===== config.mk =====
export PLATFORM = ihp-sg13g2
export DESIGN_NAME = tristate_bus_arbiter_flat
export DESIGN_NICKNAME = d
export VERILOG_FILES = /design/src/rtl/tristate_bus_arbiter_if.sv /design/src/rtl/tristate_bus_arbiter.sv /design/src/flat_wrapper.sv
export SDC_FILE = /design/constraint.sdc
export NUM_CORES = 1
export LEC_CHECK = 0
export ABC_AREA = 1
export BUFFER_PORTS_ARGS = -buffer_cell sg13g2_buf_4
export CAP_MARGIN = 40
export CORE_AREA = 18 18 81 84
export DETAILED_ROUTE_END_ITERATION = 8
export DIE_AREA = 0 0 99 102
export PLACE_DENSITY = 0.7
export SYNTH_ARGS = -nofsm -noshare
export SYNTH_HDL_FRONTEND = slang
export SYNTH_SLANG_ARGS = --single-unit

===== constraint.sdc =====
create_clock -name clk -period 1.1 [get_ports clk]
set_clock_uncertainty 0.1 [all_clocks]
set_input_delay 0.22 -clock clk [delete_from_list [all_inputs] [get_ports clk]]
set_output_delay 0.22 -clock clk [all_outputs]
set_load 0.03 [all_outputs]

===== src/rtl/tristate_bus_arbiter_if.sv =====
// Shared tristate bus control bundle.
// The arbiter drives enables; requesters drive levels.
interface tristate_bus_arbiter_if #(
  parameter int NUM_REQ = 4
);
  localparam int OW = (NUM_REQ > 1) ? $clog2(NUM_REQ) : 1;

  logic [NUM_REQ-1:0] req;
  logic [NUM_REQ-1:0] bus_en;
  logic [OW-1:0]      owner;
  logic               busy;

  modport master (
    input  req,
    output bus_en,
    output owner,
    output busy
  );

  modport slave (
    output req,
    input  bus_en,
    input  owner,
    input  busy
  );
endinterface


===== src/rtl/tristate_bus_arbiter.sv =====
// Round-robin owner selection for a shared tristate bus.
// Every handover is separated by a fixed idle turnaround gap.
module tristate_bus_arbiter #(
  parameter int NUM_REQ    = 4,
  parameter int MAX_HOLD   = 8,
  parameter int TURNAROUND = 1
) (
  input  logic                  clk,
  input  logic                  rst,
  tristate_bus_arbiter_if.master bus
);
  localparam int OW = (NUM_REQ > 1) ? $clog2(NUM_REQ) : 1;
  localparam int HW = $clog2(MAX_HOLD + 1);
  localparam int TW = $clog2(TURNAROUND + 1);

  typedef enum logic [1:0] {
    IDLE,
    GRANT,
    TURN
  } state_t;

  state_t state_q;
  state_t state_d;

  logic [OW-1:0]      ptr_q;
  logic [OW-1:0]      ptr_d;
  logic [OW-1:0]      owner_q;
  logic [OW-1:0]      owner_d;
  logic [HW-1:0]      hold_q;
  logic [HW-1:0]      hold_d;
  logic [HW-1:0]      hold_inc;
  logic [TW-1:0]      turn_q;
  logic [TW-1:0]      turn_d;
  logic [NUM_REQ-1:0] bus_en_q;
  logic [NUM_REQ-1:0] bus_en_d;
  logic               busy_q;
  logic               busy_d;

  logic [NUM_REQ-1:0] req;
  logic               win_vld;
  logic [OW-1:0]      win_idx;
  logic [OW-1:0]      ptr_nxt;

  assign req = bus.req;

  // First set request at or above ptr, wrapping.
  always_comb begin
    int            j;
    logic [OW-1:0] jj;
    win_vld = 1'b0;
    win_idx = '0;
    j       = 0;
    jj      = '0;
    for (int i = 0; i < NUM_REQ; i++) begin
      j  = (int'(ptr_q) + i) % NUM_REQ;
      jj = OW'(j);
      if (!win_vld && req[jj]) begin
        win_vld = 1'b1;
        win_idx = jj;
      end
    end
  end

  assign ptr_nxt = (owner_q == OW'(NUM_REQ - 1))
                 ? '0
                 : owner_q + OW'(1);

  assign hold_inc = hold_q + HW'(1);

  always_comb begin
    state_d = state_q;
    ptr_d   = ptr_q;
    owner_d = owner_q;
    hold_d  = hold_q;
    turn_d  = turn_q;
    unique case (state_q)
      IDLE: begin
        if (win_vld) begin
          state_d = GRANT;
          owner_d = win_idx;
          hold_d  = '0;
        end
      end
      GRANT: begin
        // Release and hold limit share one exit.
        if (!req[owner_q] ||
            hold_inc >= HW'(MAX_HOLD)) begin
          state_d = TURN;
          turn_d  = '0;
          ptr_d   = ptr_nxt;
        end else begin
          hold_d = hold_inc;
        end
      end
      TURN: begin
        if (turn_q == TW'(TURNAROUND - 1)) begin
          if (win_vld) begin
            state_d = GRANT;
            owner_d = win_idx;
            hold_d  = '0;
          end else begin
            state_d = IDLE;
          end
        end else begin
          turn_d = turn_q + TW'(1);
        end
      end
      default: begin
        state_d = IDLE;
      end
    endcase
  end

  always_comb begin
    busy_d   = (state_d == GRANT);
    bus_en_d = '0;
    for (int i = 0; i < NUM_REQ; i++) begin
      bus_en_d[i] = busy_d && (owner_d == OW'(i));
    end
  end

  always_ff @(posedge clk) begin
    if (rst) begin
      state_q  <= IDLE;
      ptr_q    <= '0;
      owner_q  <= '0;
      hold_q   <= '0;
      turn_q   <= '0;
      bus_en_q <= '0;
      busy_q   <= 1'b0;
    end else begin
      state_q  <= state_d;
      ptr_q    <= ptr_d;
      owner_q  <= owner_d;
      hold_q   <= hold_d;
      turn_q   <= turn_d;
      bus_en_q <= bus_en_d;
      busy_q   <= busy_d;
    end
  end

  assign bus.bus_en = bus_en_q;
  assign bus.owner  = owner_q;
  assign bus.busy   = busy_q;
endmodule

===== src/flat_wrapper.sv =====
// flat-port wrapper written by rule: the top's interface ports become plain ports
module tristate_bus_arbiter_flat 
#(
  parameter int NUM_REQ    = 4,
  parameter int MAX_HOLD   = 8,
  parameter int TURNAROUND = 1
)
  (clk, rst, bus_req, bus_bus_en, bus_owner, bus_busy);
  tristate_bus_arbiter_if #(.NUM_REQ(NUM_REQ)) bus_i ();
  input  logic clk;
  input  logic rst;
  input wire logic [$bits(bus_i.req)-1:0] bus_req;
  output wire logic [$bits(bus_i.bus_en)-1:0] bus_bus_en;
  output wire logic [$bits(bus_i.owner)-1:0] bus_owner;
  output wire logic [$bits(bus_i.busy)-1:0] bus_busy;
  assign bus_i.req = bus_req;
  assign bus_bus_en = bus_i.bus_en;
  assign bus_owner = bus_i.owner;
  assign bus_busy = bus_i.busy;
  tristate_bus_arbiter #(.NUM_REQ(NUM_REQ), .MAX_HOLD(MAX_HOLD), .TURNAROUND(TURNAROUND)) u_core (.clk(clk), .rst(rst), .bus(bus_i));
endmodule

===== ihp-sg13g2_excerpts/config.mk =====
# Some lines of ihp-sg13g2/config.mk
# A value set with ?= is a default, which the design's own settings replace.
export DONT_USE_CELLS += \
sg13g2_lgcp_1 \
sg13g2_sighold \
sg13g2_slgcp_1 \
sg13g2_dfrbp_2
export CORE_MARGIN ?= 17.5
export PLACE_DENSITY ?= 0.65
export MIN_ROUTING_LAYER    ?= Metal2
export MAX_ROUTING_LAYER    ?= Metal5

===== ihp-sg13g2_excerpts/tech.lef =====
# Some lines of ihp-sg13g2/lef/sg13g2_tech.lef
LAYER Metal1
  TYPE ROUTING ;
  DIRECTION HORIZONTAL ;
  PITCH 0.42 ;
  WIDTH 0.16 ;
END Metal1
LAYER Metal2
  TYPE ROUTING ;
  DIRECTION VERTICAL ;
  PITCH 0.48 ;
  WIDTH 0.20 ;
END Metal2
LAYER Metal3
  TYPE ROUTING ;
  DIRECTION HORIZONTAL ;
  PITCH 0.42 ;
  WIDTH 0.20 ;
END Metal3
LAYER Metal4
  TYPE ROUTING ;
  DIRECTION VERTICAL ;
  PITCH 0.48 ;
  WIDTH 0.20 ;
END Metal4
LAYER Metal5
  TYPE ROUTING ;
  DIRECTION HORIZONTAL ;
  PITCH 0.42 ;
  WIDTH 0.20 ;
END Metal5
# Some lines of ihp-sg13g2/lef/sg13g2_stdcell.lef
SITE CoreSite
  CLASS CORE ;
  SIZE 0.48 BY 3.78 ;
END CoreSite

===== ihp-sg13g2_excerpts/setRC.tcl =====
# Some lines of ihp-sg13g2/setRC.tcl
# Resistance in kohm and capacitance in pF, per um of wire. Final timing uses extracted values instead.
set_layer_rc -layer Metal2 -resistance 2.53519E-03 -capacitance 1.69121E-04
set_layer_rc -layer Metal3 -resistance 1.54329E-03 -capacitance 1.82832E-04
set_layer_rc -layer Metal4 -resistance 6.31424E-04 -capacitance 1.66454E-04
set_layer_rc -layer Metal5 -resistance 6.84051E-04 -capacitance 8.57431E-05
set_wire_rc -signal -resistance 2.07259E-03 -capacitance 1.73072E-04
set_wire_rc -clock -resistance 2.48603E-03 -capacitance 1.44812E-04

===== ihp-sg13g2_excerpts/cells.lib =====
/* Excerpt of the cell library that the flow read, with its values unchanged. Cells: for some kinds
   of gate, the type with the most instances after synthesis. Some cells of the worst setup path
   after layout are included. Some of that path's arcs have their delay table, with only the index
   points near the path's slews and loads. Further tables are examples, with their first few index
   points only. Other cells, attributes and tables are omitted. */
/* ihp-sg13g2/lib/sg13g2_stdcell_typ_1p20V_25C.lib */
library (sg13g2_stdcell_typ_1p20V_25C) {
  delay_model : table_lookup;
  capacitive_load_unit (1,pf);
  leakage_power_unit : "1pW";
  time_unit : "1ns";
  voltage_unit : "1V";
  nom_temperature : 25;
  nom_voltage : 1.2;
  operating_conditions (sg13g2_stdcell_typ_1p20V_25C) {
    process : 1;
    temperature : 25;
    voltage : 1.2;
  }
  power_lut_template (POWER_7x7ds1) {
    variable_1 : input_transition_time;
    variable_2 : total_output_net_capacitance;
  }
  lu_table_template (TIMING_DELAY_7x7ds1) {
    variable_1 : input_net_transition;
    variable_2 : total_output_net_capacitance;
  }
  power_lut_template (passive_POWER_7x1ds1) {
    variable_1 : input_transition_time;
  }
  cell (sg13g2_a21oi_1) {
    area : 9.072;
    cell_leakage_power : 114.477;
    pin (Y) {
      direction : "output";
      function : "!((A1*A2)+B1)";
      max_capacitance : 0.3;
    }
    pin (A1) {
      direction : "input";
      capacitance : 0.00301392;
      rise_capacitance : 0.00298592;
      fall_capacitance : 0.00304192;
    }
    pin (A2) {
      direction : "input";
      capacitance : 0.00304949;
      rise_capacitance : 0.00309582;
      fall_capacitance : 0.00300316;
    }
    pin (B1) {
      direction : "input";
      capacitance : 0.00287829;
      rise_capacitance : 0.0029488;
      fall_capacitance : 0.00280779;
    }
  }
  cell (sg13g2_dfrbpq_1) {
    area : 48.9888;
    cell_leakage_power : 510.516;
    pin (Q) {
      direction : "output";
      function : "IQ";
      max_capacitance : 0.3;
    }
    pin (CLK) {
      direction : "input";
      capacitance : 0.00276968;
      rise_capacitance : 0.00296935;
      fall_capacitance : 0.00253673;
      internal_power () {
        rise_power (passive_POWER_7x1ds1) {
          index_1 ("0.0186, 0.0966, 0.174");
          values ( \
            "0.0110468, 0.0106605, 0.0106869" \
          );
        }
      }
    }
    pin (D) {
      direction : "input";
      capacitance : 0.00141962;
      rise_capacitance : 0.00140953;
      fall_capacitance : 0.00142972;
    }
    pin (RESET_B) {
      direction : "input";
      capacitance : 0.00508666;
      rise_capacitance : 0.00509659;
      fall_capacitance : 0.00507838;
    }
    ff (IQ,IQN) {
      clear : "RESET_B'";
      clocked_on : "CLK";
      next_state : "D";
    }
  }
  cell (sg13g2_dfrbpq_2) {
    area : 50.8032;
    pin (Q) {
      direction : "output";
      function : "IQ";
      max_capacitance : 0.6;
      timing () {
        related_pin : "CLK";
        timing_sense : non_unate;
        timing_type : rising_edge;
        cell_rise (TIMING_DELAY_7x7ds1) {
          index_1 ("0.0186, 0.0966, 0.174");
          index_2 ("0.001, 0.0468, 0.078, 0.1296");
          values ( \
            "0.167479, 0.239245, 0.282804, 0.354412", \
            "0.205028, 0.276785, 0.320311, 0.392013", \
            "0.230715, 0.302456, 0.345941, 0.417511" \
          );
        }
      }
    }
    pin (CLK) {
      direction : "input";
      capacitance : 0.00277906;
      rise_capacitance : 0.00297907;
      fall_capacitance : 0.00254571;
    }
    pin (D) {
      direction : "input";
      capacitance : 0.00142328;
      rise_capacitance : 0.00141333;
      fall_capacitance : 0.00143324;
    }
    pin (RESET_B) {
      direction : "input";
      capacitance : 0.00513072;
      rise_capacitance : 0.00514108;
      fall_capacitance : 0.00512209;
    }
    ff (IQ,IQN) {
      clear : "RESET_B'";
      clocked_on : "CLK";
      next_state : "D";
    }
  }
  cell (sg13g2_inv_1) {
    area : 5.4432;
    cell_leakage_power : 63.0032;
    pin (Y) {
      direction : "output";
      function : "!(A)";
      max_capacitance : 0.3;
    }
    pin (A) {
      direction : "input";
      capacitance : 0.00286745;
      rise_capacitance : 0.0029192;
      fall_capacitance : 0.00281571;
    }
  }
  cell (sg13g2_nand2_1) {
    area : 7.2576;
    cell_leakage_power : 81.2456;
    pin (Y) {
      direction : "output";
      function : "!(A*B)";
      max_capacitance : 0.3;
      timing () {
        related_pin : "B";
        timing_sense : negative_unate;
        timing_type : combinational;
        cell_fall (TIMING_DELAY_7x7ds1) {
          index_1 ("0.0186, 0.0966");
          index_2 ("0.001, 0.0234, 0.039");
          values ( \
            "0.0350609, 0.128175, 0.191859", \
            "0.0596944, 0.16506, 0.229528" \
          );
        }
      }
      internal_power () {
        related_pin : "B";
        rise_power (POWER_7x7ds1) {
          index_1 ("0.0186, 0.0966, 0.174");
          index_2 ("0.001, 0.0234");
          values ( \
            "0.00191815, 0.00206323", \
            "0.00176814, 0.00192937", \
            "0.00188254, 0.00186873" \
          );
        }
      }
    }
    pin (A) {
      direction : "input";
      capacitance : 0.00288593;
      rise_capacitance : 0.00292764;
      fall_capacitance : 0.00284422;
    }
    pin (B) {
      direction : "input";
      capacitance : 0.00297812;
      rise_capacitance : 0.00309603;
      fall_capacitance : 0.0028602;
    }
  }
  cell (sg13g2_nor2_1) {
    area : 7.2576;
    cell_leakage_power : 82.9235;
    pin (Y) {
      direction : "output";
      function : "!(A+B)";
      max_capacitance : 0.3;
    }
    pin (A) {
      direction : "input";
      capacitance : 0.00304068;
      rise_capacitance : 0.00301218;
      fall_capacitance : 0.00306918;
    }
    pin (B) {
      direction : "input";
      capacitance : 0.00291906;
      rise_capacitance : 0.00299277;
      fall_capacitance : 0.00284534;
    }
  }
  cell (sg13g2_nor2_2) {
    area : 10.8864;
    pin (Y) {
      direction : "output";
      function : "!(A+B)";
      max_capacitance : 0.3;
      timing () {
        related_pin : "B";
        timing_sense : negative_unate;
        timing_type : combinational;
        cell_fall (TIMING_DELAY_7x7ds1) {
          index_1 ("0.0186, 0.0966");
          index_2 ("0.001, 0.0234");
          values ( \
            "0.0197571, 0.0476104", \
            "0.0386333, 0.0870498" \
          );
        }
      }
    }
    pin (A) {
      direction : "input";
      capacitance : 0.00580332;
      rise_capacitance : 0.0057576;
      fall_capacitance : 0.00584904;
    }
    pin (B) {
      direction : "input";
      capacitance : 0.00560432;
      rise_capacitance : 0.00575112;
      fall_capacitance : 0.00545751;
    }
  }
  cell (sg13g2_o21ai_1) {
    area : 9.072;
    pin (Y) {
      direction : "output";
      function : "!((A1+A2)*B1)";
      max_capacitance : 0.3;
      timing () {
        related_pin : "A2";
        timing_sense : negative_unate;
        timing_type : combinational;
        cell_rise (TIMING_DELAY_7x7ds1) {
          index_1 ("0.0186, 0.0966");
          index_2 ("0.001, 0.0234, 0.039");
          values ( \
            "0.0584838, 0.216364, 0.323736", \
            "0.0878974, 0.251992, 0.359716" \
          );
        }
      }
    }
    pin (A1) {
      direction : "input";
      capacitance : 0.00337155;
      rise_capacitance : 0.00346418;
      fall_capacitance : 0.00327892;
    }
    pin (A2) {
      direction : "input";
      capacitance : 0.0033406;
      rise_capacitance : 0.00352754;
      fall_capacitance : 0.00315366;
    }
    pin (B1) {
      direction : "input";
      capacitance : 0.00320963;
      rise_capacitance : 0.00329962;
      fall_capacitance : 0.00311964;
    }
  }
  cell (sg13g2_xnor2_1) {
    area : 14.5152;
    pin (Y) {
      direction : "output";
      function : "!(A^B)";
      max_capacitance : 0.3;
      timing () {
        related_pin : "B";
        timing_sense : non_unate;
        timing_type : combinational;
        cell_rise (TIMING_DELAY_7x7ds1) {
          index_1 ("0.0966, 0.174");
          index_2 ("0.001, 0.0234");
          values ( \
            "0.0754391, 0.216223", \
            "0.0931871, 0.250497" \
          );
        }
      }
    }
    pin (A) {
      direction : "input";
      capacitance : 0.00562179;
      rise_capacitance : 0.00565498;
      fall_capacitance : 0.0055886;
    }
    pin (B) {
      direction : "input";
      capacitance : 0.00508831;
      rise_capacitance : 0.00510961;
      fall_capacitance : 0.00506701;
    }
  }
}

**Cells and area after synthesis, for the excerpt's cell types**

Cells by type:

| cell type | count | area (µm²) |
|---|---|---|
| nand2_1 | 35 | 254.0 |
| nor2_1 | 19 | 137.9 |
| inv_1 | 17 | 92.5 |
| dfrbpq_1 | 14 | 685.8 |
| a21oi_1 | 7 | 63.5 |
| o21ai_1 | 5 | 45.4 |
| xnor2_1 | 3 | 43.5 |
| nor2_2 | 3 | 32.7 |
| other types (12) | 26 | 306.6 |
| all cells | 129 | 1662.0 |

**Cell delays on the worst setup path of the routed design**

Loads are pin plus wire capacitance. Wire resistance can move a delay away from a plain table lookup.

- Kind: reg-to-reg
- Launch clock arrival: 0.1698 ns

Arc by arc:

| cell type | arc | edges | input wire delay (ns) | input transition (ns) | fanout | load (pF) | arc delay (ns) |
|---|---|---|---|---|---|---|---|
| dfrbpq_2 | CLK->Q | rise->rise | 0.0000 | 0.0758 | 6 | 0.0632 | 0.2890 |
| xnor2_1 | B->Y | rise->rise | 0.0012 | 0.1346 | 2 | 0.0092 | 0.1387 |
| buf_2 | A->X | rise->rise | 0.0000 | 0.1163 | 2 | 0.0123 | 0.1172 |
| nor2_2 | B->Y | rise->fall | 0.0002 | 0.0392 | 2 | 0.0105 | 0.0389 |
| buf_1 | A->X | fall->fall | 0.0001 | 0.0310 | 1 | 0.0056 | 0.0693 |
| o21ai_1 | A2->Y | fall->rise | 0.0001 | 0.0272 | 1 | 0.0053 | 0.0922 |
| nand2_1 | B->Y | rise->fall | 0.0000 | 0.0877 | 1 | 0.0039 | 0.0702 |
| inv_1 | A->Y | fall->rise | 0.0000 | 0.0405 | 1 | 0.0070 | 0.0448 |
| nand2_2 | A->Y | rise->fall | 0.0001 | 0.0389 | 1 | 0.0069 | 0.0469 |
| nand2_2 | A->Y | fall->rise | 0.0001 | 0.0356 | 2 | 0.0124 | 0.0422 |
| nand3_1 | A->Y | rise->fall | 0.0001 | 0.0432 | 2 | 0.0075 | 0.0926 |
| nor2_1 | B->Y | fall->rise | 0.0000 | 0.0957 | 1 | 0.0025 | 0.0677 |

- Arrival time: 1.2815 ns
- Required time: 1.0590 ns
- Slack: -0.2225 ns

==> impl_metrics.ini <==
[outcome]
status = finished with violations
violations = setup timing

[setup_path]
cp_max_fo = 6
critPathKind = register to register
worstPathArrival_ns = 1.28
worstSetupStartpointType = register
critPathCaptureType = register
startpoint = u_core.ptr_q[0]
required_ns = 1.06
r2r-start = u_core.ptr_q[0]

[yosys]
synth_area_leaders = dfrbpq_1 (41%), nand2_1 (15%), nor2_1 (8.3%)
syn-cell-area_um2 = 1660
synth_seq_cells = 14
seq_area_frac_synth_pct = 41.3
synth_top_area_share_pct = 41.3
synth_cell_type_count = 20
avgSynthCellArea_um2 = 12.9
netlist_instances = 129
yosysWarnings = 1
synth_area_leader_cell = dfrbpq_1

[grt]
grt_pass1_wl_mm = 5.28
overflow = 0
grt_use_total_pct = 4.53
first_global_vias = 908
grt_max_degree = 9
grt_antenna_before_repair = 0

[timing]
hold_viol_final = 0
max_slew.worst_pin.slew_ns = 0.167
maxSlewHeadroom_pct = 93.4
final.setup.worst_slack_ns = -0.222
drv_fanout = 0
setup_violations = 12
setup_tns_ns = -1.81
fin_crit_ns = 1.32
fmax_mhz = 756
slew_violations = 0
fin_crit_sh_pct = 120
rsz0062_at_grt = true

[final_layout]
area_growth_pct = 37.6
fin_util_pct = 57.0
n_antenna_cell = 0
layout-drive-gt1-share_pct = 34.0
multi_input_area_um2 = 905
seqCellArea_um2 = 693
final_common_cell = buf_1
layout_common_cells = buf_1 (28), nand2_2 (23), nand2_1 (20)
nNetsFinal = 195
num-fill-cells = 242

[cts]
h-tree-depth = 1
tritoncts = done
clk_latency_ns = 0.17
cts_root_buf = buf_2
cts-buffers-inserted = 3
cts.sinks = 14
holdBufCountCts = 0
clk_pin_slew_ns = 0.08
clock_path_buffers = 2

[detailed_routing]
routedWlPerCell_um = 17.1
vias_per_cell = 4.93
drtIter0Drc = 79
ant_nets = 0
drc_errors = 0
dr.pass1.iters = 4
vias = 927
wl_mm = 3.21

[min_path]
hold_class = primary input to register
hp-start = rst

[floorplanning]
die_h_um = 102
start_util_pct = 41.4
die_x_um = 99
coreArea_um2 = 4010
n_tap_cell = 0
io_pins = 13
rows = 17
dieArea_um2 = 10100

[power_and_ir_drop]
power.leakage_uw = 0.117
irDropWorstVdd_mv = 13.9
powerDensity_nw_per_um2 = 835

[placed_design]
place_hpwl_mm = 2.47
pre_cts_slack_ns = -0.220
place_congestion = 0.445
port_buffers = 12

[flow_run]
drv_cap = 0
## power by group
part | switching (uW) | internal, uW | total (uW)
logic | 496 | 371 | 867
registers | 48.5 | 827 | 876
clock network | 101 | 65.1 | 166
## path summary, 6_finish.rpt
check,cells after the start,slack (ns),endpoint
min reg2reg,2,0.21,u_core.hold_q[3]
min,2,0.09,u_core.bus.busy
max,11,-0.22,u_core.bus.bus_en[0]
max reg2reg,11,-0.22,u_core.bus.bus_en[0]
## worst max-delay path, stage by stage (launching register included)
cell and delay [ns]:
dfrbpq_2 0.29, xnor2_1 0.14, buf_2 0.12, nor2_2 0.04, buf_1 0.07, o21ai_1 0.09, nand2_1 0.07, inv_1 0.04
nand2_2 0.05, nand2_2 0.04, nand3_1 0.09, nor2_1 0.07
## stage by stage
stage / instance area, um^2 / power, uW / cells / hold WS (ns)
final: 2290 / 1910 / 188 / 0.0938
after detailed placement: 2080 / 1620 / 178 / 0.195
after CTS: 2190 / 1850 / 184 / 0.0908
after global placement: 2080 / 1600 / 178 / 0.188
after floorplan: 1770 / 1370 / 142 / 0.168
after global routing: 2290 / 2040 / 188 / 0.0825
## cell families after synthesis
| family | after synthesis | share of synthesized area (%) |
|---|---|---|
| other | 1 | 0.437 |
| xor gates and xnor gates | 4 | 3.49 |
| buffers and inverters | 19 | 9.39 |
| and+or+nand+nor | 78 | 38.0 |
| AOI/OAI and AO/OA | 13 | 7.42 |
| DFF | 14 | 41.3 |
## sequential cells by signal (all words and copies together), names as in the netlist
signal             count
u_core.bus.bus_en      4
u_core.hold_q          4
u_core.bus.owner       2
u_core.ptr_q           2
u_core.bus.busy        1
u_core.state_q         1
## layer usage
| layer | wire length, um | global-route usage, % |
|---|---|---|
| Metal3 | 1130 | 6.09 |
| Metal2 | 1910 | 12.6 |
| Metal5 | 0 | 0 |
| Metal4 | 160 | 0.0470 |
## repair_timing
action / 4_1_cts / 5_1_grt
setup buffers: 2 / 4
resized for setup: 14 / 15
setup endpoints to repair: 11 / 14
hold endpoints to repair: 0 / 0
pin swaps: 7 / 7
## final cells by class
class                           count  area share (%)
Clock buffer                        4            1.51
Inverter                           18            5.08
Multi-Input combinational cell     95            39.6
Sequential cell                    14            30.3
Tie cell                           14            4.44
Timing Repair Buffer               43            19.0
## Yosys cell counts (all sizes together)
library cell	number
nand3	8
buf	1
nand4	1
a21oi	7
and2	1
dfrbpq	14
tiehi	1
nor2b	1
xnor2	3
nor3	1
nor2	22
a21o	1
o21ai	5
inv	18
nand2b	1
xor2	1
nand2	43
Note: power is estimated with default switching activity, not from simulation.
